**config.mk**
```make
export PLATFORM = asap7
export DESIGN_NAME = rs_issue_sched
export DESIGN_NICKNAME = d
export VERILOG_FILES = /design/src/rtl/rs_issue_sched.sv
export SDC_FILE = /design/constraint.sdc
export NUM_CORES = 1
export LEC_CHECK = 0
export BUFFER_PORTS_ARGS = -buffer_cell BUFx2_ASAP7_75t_R
export CAP_MARGIN = 10
export CORE_UTILIZATION = 51
export CORNER = BC
export CTS_BUF_LIST = BUFx16f_ASAP7_75t_R
export CTS_CLUSTER_SIZE = 12
export DETAILED_ROUTE_END_ITERATION = 12
export GPL_TIMING_DRIVEN = 1
export PLACE_DENSITY_LB_ADDON = 0.3
export SETUP_SLACK_MARGIN = 2.0
export SYNTH_ARGS = -nofsm -noshare
export SYNTH_HDL_FRONTEND = slang
export SYNTH_SLANG_ARGS = --single-unit
```
**constraint.sdc**
```tcl
# times in ps, capacitances in fF
create_clock -name clk -period 290 [get_ports clk]
set_clock_uncertainty 20 [all_clocks]
set_input_delay 43.5 -clock clk [delete_from_list [all_inputs] [get_ports clk]]
set_output_delay 43.5 -clock clk [all_outputs]
set_load 5 [all_outputs]
```
**src/rtl/rs_issue_sched.sv**
```systemverilog
// rtl/rs_issue_sched.sv - dispatch/issue/flush controller for a reservation station bank
//
// Ports:
//   clk, rst            clock, asynchronous active-high reset
//   disp_valid          front end offers an op
//   disp_ready          bank can accept an op this cycle
//   disp_sel            one-hot free station chosen for the dispatched op
//   rs_full, rs_ready   per-station occupied / operands-resolved flags
//   fu_ready            functional unit can take an op this cycle
//   iss_valid           an op issues this cycle
//   iss_grant           one-hot station released to the FU
//   fu_done             FU retires one op this cycle
//   flush               flush request (pulse or level)
//   rs_clear            one-cycle bank-wide clear
//   inflight            outstanding FU op count
//   busy                flush sequence in progress
//   err                 sticky: retire seen with nothing in flight
module rs_issue_sched #(
    parameter int NUM_RS       = 4,
    parameter int MAX_INFLIGHT = 2,
    parameter int CNT_W        = 2
) (
    input  logic              clk,
    input  logic              rst,
    input  logic              disp_valid,
    output logic              disp_ready,
    output logic [NUM_RS-1:0] disp_sel,
    input  logic [NUM_RS-1:0] rs_full,
    input  logic [NUM_RS-1:0] rs_ready,
    input  logic              fu_ready,
    output logic              iss_valid,
    output logic [NUM_RS-1:0] iss_grant,
    input  logic              fu_done,
    input  logic              flush,
    output logic              rs_clear,
    output logic [CNT_W-1:0]  inflight,
    output logic              busy,
    output logic              err
);

    localparam int PTR_W = (NUM_RS > 1) ? $clog2(NUM_RS) : 1;

    typedef enum logic [1:0] {
        S_RUN,
        S_DRAIN,
        S_CLEAR
    } state_t;

    state_t             state;
    logic [PTR_W-1:0]   ptr;
    logic [NUM_RS-1:0]  free_sel;
    logic               free_hit;
    logic [NUM_RS-1:0]  cand;
    logic [NUM_RS-1:0]  grant_vec;
    logic [PTR_W-1:0]   grant_idx;
    logic               grant_hit;
    logic               run_ok;
    logic [CNT_W-1:0]   inflight_nxt;

    // Outputs are gated with rst so they read as idle while reset is held,
    // even though some of them are otherwise driven by live inputs.
    assign run_ok = ~rst & (state == S_RUN) & ~flush;

    // Lowest-index free station. A station being issued this cycle is still
    // marked full by the bank, so it is never offered for dispatch.
    always_comb begin
        free_sel = '0;
        free_hit = 1'b0;
        for (int i = 0; i < NUM_RS; i++) begin
            if (!rs_full[i] && !free_hit) begin
                free_sel[i] = 1'b1;
                free_hit    = 1'b1;
            end
        end
    end

    assign disp_ready = run_ok & ~&rs_full;
    assign disp_sel   = (disp_valid && disp_ready) ? free_sel : '0;

    // Round-robin search starting at ptr and wrapping past the top index.
    assign cand = rs_ready & rs_full;

    always_comb begin
        int idx;
        grant_vec = '0;
        grant_idx = '0;
        grant_hit = 1'b0;
        for (int i = 0; i < NUM_RS; i++) begin
            idx = int'(ptr) + i;
            if (idx >= NUM_RS) idx = idx - NUM_RS;
            if (!grant_hit && cand[idx]) begin
                grant_hit      = 1'b1;
                grant_vec[idx] = 1'b1;
                grant_idx      = PTR_W'(idx);
            end
        end
    end

    assign iss_valid = run_ok & fu_ready & (inflight < CNT_W'(MAX_INFLIGHT)) & grant_hit;
    assign iss_grant = iss_valid ? grant_vec : '0;

    // Simultaneous issue and retire cancel out; a retire at zero saturates.
    always_comb begin
        inflight_nxt = inflight;
        case ({iss_valid, fu_done})
            2'b10:   inflight_nxt = inflight + CNT_W'(1);
            2'b01:   inflight_nxt = (inflight == '0) ? '0 : inflight - CNT_W'(1);
            default: inflight_nxt = inflight;
        endcase
    end

    assign rs_clear = ~rst & (state == S_CLEAR);
    assign busy     = ~rst & (state != S_RUN);

    always_ff @(posedge clk or posedge rst) begin
        if (rst) begin
            state    <= S_RUN;
            ptr      <= '0;
            inflight <= '0;
            err      <= 1'b0;
        end else begin
            inflight <= inflight_nxt;
            if (fu_done && inflight == '0) err <= 1'b1;
            if (iss_valid) begin
                ptr <= (grant_idx == PTR_W'(NUM_RS - 1)) ? '0 : grant_idx + 1'b1;
            end
            case (state)
                S_RUN:   if (flush) state <= S_DRAIN;
                // Uses the post-retire count so the last fu_done moves us on
                // in the same cycle it arrives.
                S_DRAIN: if (inflight_nxt == '0) state <= S_CLEAR;
                S_CLEAR: state <= S_RUN;
                default: state <= S_RUN;
            endcase
        end
    end

endmodule
```
==> flow_metrics.tcl, run 1 <==
set metrics [dict create \
    crit_fanout 10 \
    hold_buffers 0 \
    drive_gt1_share_pct 52.14 \
    async_flop_share_pct 100.0 \
    critPathBufInv 2 \
    core-area_um2 24.41 \
    slew_violations 0 \
    grt_pass1_wl_um 457 \
    critPathKind "flip-flop to output pin" \
    endpoint_kind "output pin" \
    leakage_nw 10.23 \
    hold_path_class "input pin to async pin" \
    synth_seq_cells 7 \
    worstReg2RegStart "inflight[1]" \
    ys_warn_count 1 \
    fin_nets 155 \
    fin_crit_ps 277.3 \
    max_slew.worst_pin.slew_ps 49.39 \
    fin_crit_sh_pct 95.63 \
    start_kind "flip-flop" \
    grt_max_degree 15 \
    clock_power_share_pct 31.6 \
    seqPwrFrac_pct 18.1 \
    overflow 0 \
    place_hpwl_um 210.2 \
    setup_viol 0 \
    clk-insertion-delay-late_ps 27 \
    postRouteAntennaNets 0 \
    combPwrFrac_pct 50.3 \
    drc 0 \
    cts_buffers 3 \
    critical-path-top-delay-family "simple AND/OR/NAND/NOR gates" \
    areaGrowthSynthToFinish_pct 28.49 \
    crit_chain "INVx1, AND5x1, AO32x1, OR4x1, OA211x2, BUFx2" \
    layout_commonest_cell "BUFx2" \
    rows 18 \
    postCtsResizedCells 0 \
    ctsHtreeMaxLevel 1 \
    avgSynthCellArea_um2 0.1241 \
    ys_seq_area_share_pct 20.18 \
    wl_per_cell_um 1.557 \
    switching_share_pct 37.13 \
    rsz0062_at_grt "no" \
    die_area_um2 50.10 \
    p_int_uw 233.6 \
    syn_area_um2 13.15 \
    drtIter0Drc 16 \
    status "finished clean" \
    cts_setup_buffers 0 \
    final_core_utilization_pct 69.24 \
    ir_worst_vdd_mv 9.313 \
    arrival_ps 214 \
    synth.distinct_cells 33 \
    layout_common_cells "BUFx2, INVx1, OA211x2" \
    p_per_area_nw_per_um2 21990 \
    max_slew_margin_pct 84.57 \
    clk_pin_slew_ps 6 \
    start_util_pct 53.88 \
    wl_um 274 \
    die_h_um 7.078 \
    worst-endpoint-required_ps 227 \
    final.setup.tns_ps 0 \
    antenna_cells 0 \
    cts_buffer_depth 2 \
    slowest_stage "DFFASRHQNx1" \
    p_switching_uw 138.0 \
    num_vias 1116 \
    viasPerCell 6.341 \
    synth_ff_type "DFFASRHQNx1" \
    synth_cells 106 \
    grt_pass1_vias 1054 \
    holdWs_ps 3.111 \
    nFillCells 137 \
    hold_viol 0 \
    die_x_um 7.078 \
    io_pins 29 \
    drt_first_pass_iters 4 \
    root_buffer "BUFx16f" \
    slowest_delay_ps 42 \
    fmaxAchievable_ghz 3.606 \
    cts_num_sinks 7 \
    cts_tree "done" \
    port_buffers 28 \
    crit_start "ptr[1]" \
    place_congestion 0.4819 \
    maxCapViolations 0 \
    grt.total_usage_pct 7.109 \
]
-- state kept, by name (all words and copies together) (netlist names) --
register	cells
err	1
ptr	2
inflight	2
state	2
-- cells in the mapped netlist, types with 5 or more instances --
master,count,area (um2)
INVx1,13,0.5686
OA21x2,6,0.6124
AND2x2,6,0.5249
AO21x1,5,0.4374
BUFx6f,5,0.7290
AND4x2,6,0.6998
OA211x2,9,1.050
DFFASRHQNx1,7,2.654
-- path summary, 6_finish.rpt --
path | endpoint | slack (ps) | cells after the start
max | iss_grant[3] | 13 | 6
min | ptr[1] | 3 | 2
max reg2reg | ptr[0] | 80 | 6
min reg2reg | err | 27 | 2
max in group asynchronous | ptr[0] | 237 | 2
min in group clk | inflight[1] | 20 | 3
-- cells by family after synthesis --
logic type / Yosys count / synth area share [%]
AND/OR/NAND/NOR: 41 / 35.92
buffers and inverters: 22 / 12.08
AO/OA/AOI/OAI: 33 / 29.05
XOR/XNOR: 2 / 2.439
other: 1 / 0.3326
flip-flops: 7 / 20.18
-- layer usage --
metal | up-vias | GRT usage (%) | wire length [um]
M1 | 449 | - | -
M3 | 53 | 13.17 | 128
M5 | 0 | 3.157 | 16
M7 | - | 0 | 0
M6 | 0 | 0 | 0
M2 | 597 | 16.36 | 111
M4 | 17 | 2.254 | 18
-- through the flow --
| step | total power, mW | cell area [um2] | setup WS, ps | instances |
|---|---|---|---|---|
| after global placement | 0.2515 | 15.89 | 24.56 | 172 |
| after detailed placement | 0.2534 | 15.89 | 22.20 | 172 |
| after CTS | 0.3721 | 16.90 | 13.80 | 176 |
| after floorplan | 0.2315 | 13.41 | 53.44 | 112 |
| after global routing | 0.3823 | 16.90 | 6.695 | 176 |
| final | 0.3716 | 16.90 | 12.66 | 176 |
-- power by group through the flow --
stage          combinational (mW)  clock (mW)  sequential (mW)
2_1_floorplan               0.167           0           0.0647
3_3_place_gp                0.184           0           0.0670
3_5_place_dp                0.186           0           0.0674
4_1_cts                     0.187       0.118           0.0674
5_1_grt                     0.195       0.118           0.0689
6_report                    0.187       0.117           0.0674
-- worst reg2reg max path, stage by stage (launching register included) --
cell and delay (ps):
DFFASRHQNx1 53, AND2x4 18, AND5x2 31, OAI21x1 15, BUFx3 22, AO21x1 18, XNOR2x2 20
-- final cells by class --
class / instances / area [um2] / share of cell area, %
multi-input combinational: 76 / 8.865 / 52.46
tie: 7 / 0.3062 / 1.812
inverter: 15 / 0.7144 / 4.228
tap: 36 / 1.050 / 6.212
timing repair buffer: 31 / 2.304 / 13.63
sequential: 7 / 2.654 / 15.70
clock buffer: 3 / 0.9623 / 5.695
clock inverter: 1 / 0.04374 / 0.2588
Power figures use the tool's default switching activity.
==> run 2: changes to the inputs <==
--- a/config.mk
+++ b/config.mk
@@ -5,9 +5,10 @@
 export SDC_FILE = /design/constraint.sdc
 export NUM_CORES = 1
 export LEC_CHECK = 0
+export ABC_AREA = 1
 export BUFFER_PORTS_ARGS = -buffer_cell BUFx2_ASAP7_75t_R
 export CAP_MARGIN = 10
-export CORE_UTILIZATION = 51
+export CORE_UTILIZATION = 48
 export CORNER = BC
 export CTS_BUF_LIST = BUFx16f_ASAP7_75t_R
 export CTS_CLUSTER_SIZE = 12
==> constraint.sdc (replaced) <==
# times in ps, capacitances in fF
create_clock -name clk -period 240 [get_ports clk]
set_clock_uncertainty 20 [all_clocks]
set_input_delay 36 -clock clk [delete_from_list [all_inputs] [get_ports clk]]
set_output_delay 36 -clock clk [all_outputs]
set_load 5 [all_outputs]
==> run 2 against run 1 <==
  * The flow now finishes with violations (negative setup slack)
  * Global-route usage increased by 1.1 points
  * Final area rose by 28%
  * Clock power is 23% higher
  * Sequential cell count did not move
==> flow_metrics.tcl, run 2 <==
set metrics [dict create \
    ys_seq_area_share_pct 19.55 \
    status "finished with violations" \
    r2r_slack_ps -20 \
    worst-endpoint-required_ps 184 \
    num_vias 1255 \
    yosysMostFrequentCell "INVx1" \
    async_flop_share_pct 100.0 \
    areaGrowthSynthToFinish_pct 59.08 \
    rows 19 \
    hold_depth 3 \
    leakage_nw 13.65 \
    die_area_um2 53.54 \
    place_hpwl_um 257.5 \
    drc 0 \
    synth_area_leaders "DFFASRHQNx1, AOI21x1, OAI21x1" \
    pre_cts_ws_ps -34.69 \
    fin_nets 210 \
    hold_buffers 0 \
    synth_top_area_share_pct 19.55 \
    grt_max_degree 9 \
    cts_num_sinks 7 \
    postRouteAntennaNets 0 \
    p_per_area_nw_per_um2 38580 \
    wl_um 324 \
    die_h_um 7.317 \
    dpl.cell_count 223 \
    overflow 0 \
    layout_commonest_cell "BUFx3" \
    io_pins 29 \
    timing.rr.end "ptr[1]" \
    maxCapViolations 0 \
    endpoint_kind "output pin" \
    place_congestion 0.5114 \
    cts_tree "done" \
    ys_warn_count 1 \
    ctsHtreeMaxLevel 1 \
    violations "negative setup slack" \
    ys_top_cells_by_count "INVx1, NOR2x1, AOI21x1, NAND2x1" \
    worstReg2RegStart "ptr[0]" \
    syn_area_um2 13.57 \
    hold_viol 0 \
    setup_viol 10 \
    final_core_utilization_pct 80.36 \
    start_kind "flip-flop" \
    drive_gt1_share_pct 47.69 \
    hold_start "flush" \
    drtIter0Drc 16 \
    crit_fanout 6 \
    max_slew_margin_pct 86.96 \
    grt_pass1_wl_um 548 \
    rsz0062_at_grt "yes" \
    clk-insertion-delay-late_ps 27 \
    grt.total_usage_pct 8.171 \
    arrival_ps 239 \
    ff2ff_path_depth 12 \
    hold_path_class "input pin to flip-flop" \
    avgSynthCellArea_um2 0.1122 \
    cts_buffer_depth 2 \
    fin_crit_ps 294.9 \
    synth.distinct_cells 24 \
    nFillCells 149 \
    fin_cells 233 \
    viasPerCell 5.386 \
    root_buffer "BUFx16f" \
    grt_pass1_vias 1320 \
    synth_cells 121 \
    start_util_pct 50.52 \
    slew_violations 0 \
    ir_worst_vdd_mv 16.87 \
    port_buffers 28 \
    die_x_um 7.317 \
    core-area_um2 26.87 \
    synth_ff_type "DFFASRHQNx1" \
    largestRegisters "inflight: 2 flops, ptr: 2 flops, state: 2 flops" \
    antenna_cells 0 \
    critPathKind "flip-flop to output pin" \
    synth_seq_cells 7 \
    layout_common_cells "BUFx3, BUFx2, INVx1" \
    max_slew.worst_pin.slew_ps 41.72 \
    holdWs_ps 5.204 \
    cts_buffers 3 \
    fmaxAchievable_ghz 3.391 \
    layout_setup_ws_ps -54.89 \
    wl_per_cell_um 1.391 \
    drt_first_pass_iters 2 \
    hold_end "state[0]" \
    fin_crit_sh_pct 122.9 \
    clk_pin_slew_ps 6 \
    synth_top_area_cell "DFFASRHQNx1" \
]
## run 2: cell types whose count changed in the layout (fill, tap and decap cells not counted), sizes merged, moves of 6 or more
cell,before,now
AOI21,1,13
INV,16,24
NOR2,2,16
AND4,10,0
BUF,34,69
NAND2,7,13
OAI21,4,12
OA211,9,0
## run 2: what timing repair did
action                     CTS  global route
setup buffers                5             1
gates resized for setup     12             2
setup endpoints to repair   12            13
pin swaps                   10             3
## run 2: worst max path at each step
stage	cells after the start	endpoint	slack [ps]	from
5_1_grt	11	iss_grant[2]	-63	ptr[0]
4_1_cts	11	iss_grant[2]	-55	ptr[0]
3_3_place_gp	11	iss_grant[2]	-28	ptr[0]
2_1_floorplan	9	iss_grant[1]	-21	ptr[0]
6_report	11	iss_grant[2]	-55	ptr[0]
3_5_place_dp	11	iss_grant[2]	-35	ptr[0]
## run 2: power breakdown
| group | switching [mW] | internal, mW |
|---|---|---|
| combinational | 0.325 | 0.284 |
| sequential | 0.0191 | 0.0604 |
| clock | 0.0290 | 0.115 |
| total | 0.373 | 0.460 |
## run 2: cell type report
type / count / area (um2) / share of cell area, %
Clock buffer: 3 / 0.9623 / 4.456
Clock inverter: 1 / 0.05832 / 0.2701
Inverter: 23 / 1.079 / 4.997
Multi-Input combinational cell: 88 / 9.783 / 45.31
Sequential cell: 7 / 2.654 / 12.29
Tap cell: 38 / 1.108 / 5.132
Tie cell: 7 / 0.3062 / 1.418
Timing Repair Buffer: 66 / 5.642 / 26.13
## run 2: per-stage QoR
step                      setup TNS (ps)  cell area (um2)  power, mW
after floorplan                   -55.39            13.89     0.4670
after global placement            -174.1            19.58     0.6378
after global routing              -395.6            21.59     0.8623
after CTS                         -294.2            21.33     0.8198
final                             -303.8            21.59     0.8331
after detailed placement          -216.6            19.58     0.6459
## run 2: routing by layer
metal  share of wire [%]  routed length [um]  global-route usage [%]
M2                    33                 108                   15.45
M3                    54                 174                   18.74
M4                   8.6                  28                   2.112
M5                   4.0                  13                   3.073
M6                     0                   0                       0
M7                     0                   0                       0
## run 2: critical path, cell delays in order (launching register included)
cell and delay (ps):
DFFASRHQNx1 49, BUFx6f 20, XNOR2x1 18, OAI21x1 14, NAND2x1 17, INVx2 10, NOR2x1 10, AND2x2 18
NAND2x1 9, NAND3x1 15, AND2x4 16, BUFx6f 13
## run 2: cells by family after synthesis
logic type / synth area share [%]
xor gates and xnor gates: 2.578
other: 0.3222
and+or+nand+nor: 37.81
DFF: 19.55
AOI/OAI and AO/OA: 29.43
buffers and inverters: 10.31
==> run 3: changes to the inputs <==
==> constraint.sdc (replaced) <==
# times in ps, capacitances in fF
create_clock -name clk -period 240 [get_ports clk]
set_clock_uncertainty 20 [all_clocks]
set_input_delay 36 -clock clk [delete_from_list [all_inputs] [get_ports clk]]
set_output_delay 36 -clock clk [all_outputs]
set_load 1 [all_outputs]
==> run 3 against run 2 <==
  * The run still ends with negative setup slack unresolved
  * Combinational power decreased by 2%
  * Die area unchanged
  * Via count decreased by 3.3%
  * Sequential cell count unchanged
  * Critical path type unchanged
  * Highest routed layer unchanged
==> flow_metrics.tcl, run 3 (synthesis gave the netlist of run 2 again) <==
set metrics [dict create \
    fin_crit_sh_pct 120.7 \
    die_h_um 7.317 \
    grt.total_usage_pct 7.962 \
    slowest_stage "DFFASRHQNx1" \
    postRouteAntennaNets 0 \
    grt_pass1_wl_um 527 \
    rsz0062_at_grt "yes" \
    maxCapViolations 0 \
    status "finished with violations" \
    critPathKind "flip-flop to output pin" \
    pre_cts_ws_ps -21.21 \
    setup_viol 9 \
    overflow 0 \
    grt_pass1_vias 1299 \
    fin_nets 203 \
    violations "negative setup slack" \
    crit_chain "BUFx6f, XOR2x1, OAI21x1, NAND2x1, INVx2, NOR2x1, AND2x4, AO22x2, OAI21x1, INVx1, BUFx3" \
    slowest_delay_ps 47 \
    clk-insertion-delay-late_ps 27 \
    worst-endpoint-required_ps 184 \
    wl_um 320 \
    drive_gt1_share_pct 45.21 \
    start_util_pct 50.52 \
    leakage_nw 12.74 \
    seqCellArea_um2 2.654 \
    io_pins 29 \
    ctsHtreeMaxLevel 1 \
    fin_crit_ps 289.7 \
    num_vias 1213 \
    drc 0 \
    crit_top_cell "OAI21x1" \
    cts_buffer_depth 2 \
    fin_cells 226 \
    nFillCells 145 \
    largestRegisters "inflight: 2 flops, ptr: 2 flops, state: 2 flops" \
    port_buffers 28 \
    crit_fanout 7 \
    layout_common_cells "BUFx3, BUFx2, INVx1" \
    clk_pin_slew_ps 6 \
    ir_worst_vdd_mv 17.88 \
    wl_per_cell_um 1.416 \
    viasPerCell 5.367 \
    antenna_cells 0 \
    fmaxAchievable_ghz 3.451 \
    layout_setup_ws_ps -49.74 \
    slew_violations 0 \
    drt_first_pass_iters 2 \
    root_buffer "BUFx16f" \
    cts_num_sinks 7 \
    core-area_um2 26.87 \
    multi_input_area_um2 9.623 \
    max_slew.worst_pin.slew_ps 45.70 \
    hold_path_class "input pin to flip-flop" \
    arrival_ps 234 \
    rows 19 \
    place_hpwl_um 249.1 \
    endpoint_kind "output pin" \
    die_x_um 7.317 \
    areaGrowthSynthToFinish_pct 52.85 \
    place_congestion 0.5129 \
    cts_buffers 3 \
    p_per_area_nw_per_um2 39530 \
    start_kind "flip-flop" \
    drtIter0Drc 15 \
    max_slew_margin_pct 85.72 \
    die_area_um2 53.54 \
    layout_commonest_cell "BUFx3" \
    cts_tree "done" \
    hold_viol 0 \
    dpl.cell_count 212 \
    holdWs_ps 5.731 \
    grt_max_degree 9 \
]
==> run 3: cell types whose count changed in the layout (fill, tap and decap cells not counted), sizes merged <==
cell,previous run,this run
BUF,69,62
==> run 3: timing repair <==
item | in CTS | in global routing
gates cloned | 0 | 0
setup buffers | 8 | 2
resized for setup | 5 | 2
setup endpoints to repair | 9 | 11
hold buffers | 0 | 0
pin swaps | 5 | 5
==> run 3: layer usage <==
metal	vias to the layer above	wire [um]	track usage (%)
M7	-	0	0
M6	0	0	0
M5	0	17	3.488
M4	18	27	2.356
M3	53	168	17.94
M2	630	106	14.74
M1	512	-	-
==> run 3: through the flow <==
| stage | total power [mW] | TNS [ps] | instance area [um2] | util, % |
|---|---|---|---|---|
| 4_1_cts | 0.8049 | -227.5 | 20.50 | 76.29 |
| 2_1_floorplan | 0.4572 | -21.96 | 13.88 | - |
| 3_3_place_gp | 0.5855 | -71.27 | 18.66 | 69.45 |
| 6_report | 0.8200 | -243.4 | 20.75 | 77.21 |
| 3_5_place_dp | 0.5939 | -94.98 | 18.66 | 69.45 |
| 5_1_grt | 0.8482 | -319.0 | 20.75 | 77.21 |
==> run 3: report_power, final <==
part	internal [mW]	switching, mW	leakage, nW
Clock	0.115	0.0296	1.01
Sequential	0.0604	0.0178	0.797
Combinational	0.285	0.312	10.9
Total	0.461	0.359	12.7
==> run 3: path summary, 6_finish.rpt <==
kind	to	cells after the start	slack [ps]	start
setup / recovery	iss_grant[1]	11	-50	ptr[0]
hold / removal	state[0]	3	6	flush
setup reg to reg	state[0]	12	-13	ptr[0]
hold reg to reg	err	2	28	err
max in group asynchronous	state[1]	3	180	rst
min in group asynchronous	ptr[0]	3	8	rst
==> run 3: critical path, delay by kind of cell (launching register included) <==
kind	cells	cell delay, ps
and+or+nand+nor	3	42
xor gates and xnor gates	1	21
AOI/OAI and AO/OA	3	42
buffers and inverters	4	52
DFF	1	47
==> run 3: cell type report <==
type	instances	area share, %
tie	7	1.476
sequential	7	12.79
multi-input combinational	88	46.38
timing repair buffer	59	24.03
clock inverter	1	0.2811
inverter	23	5.060
clock buffer	3	4.638
tap	38	5.341
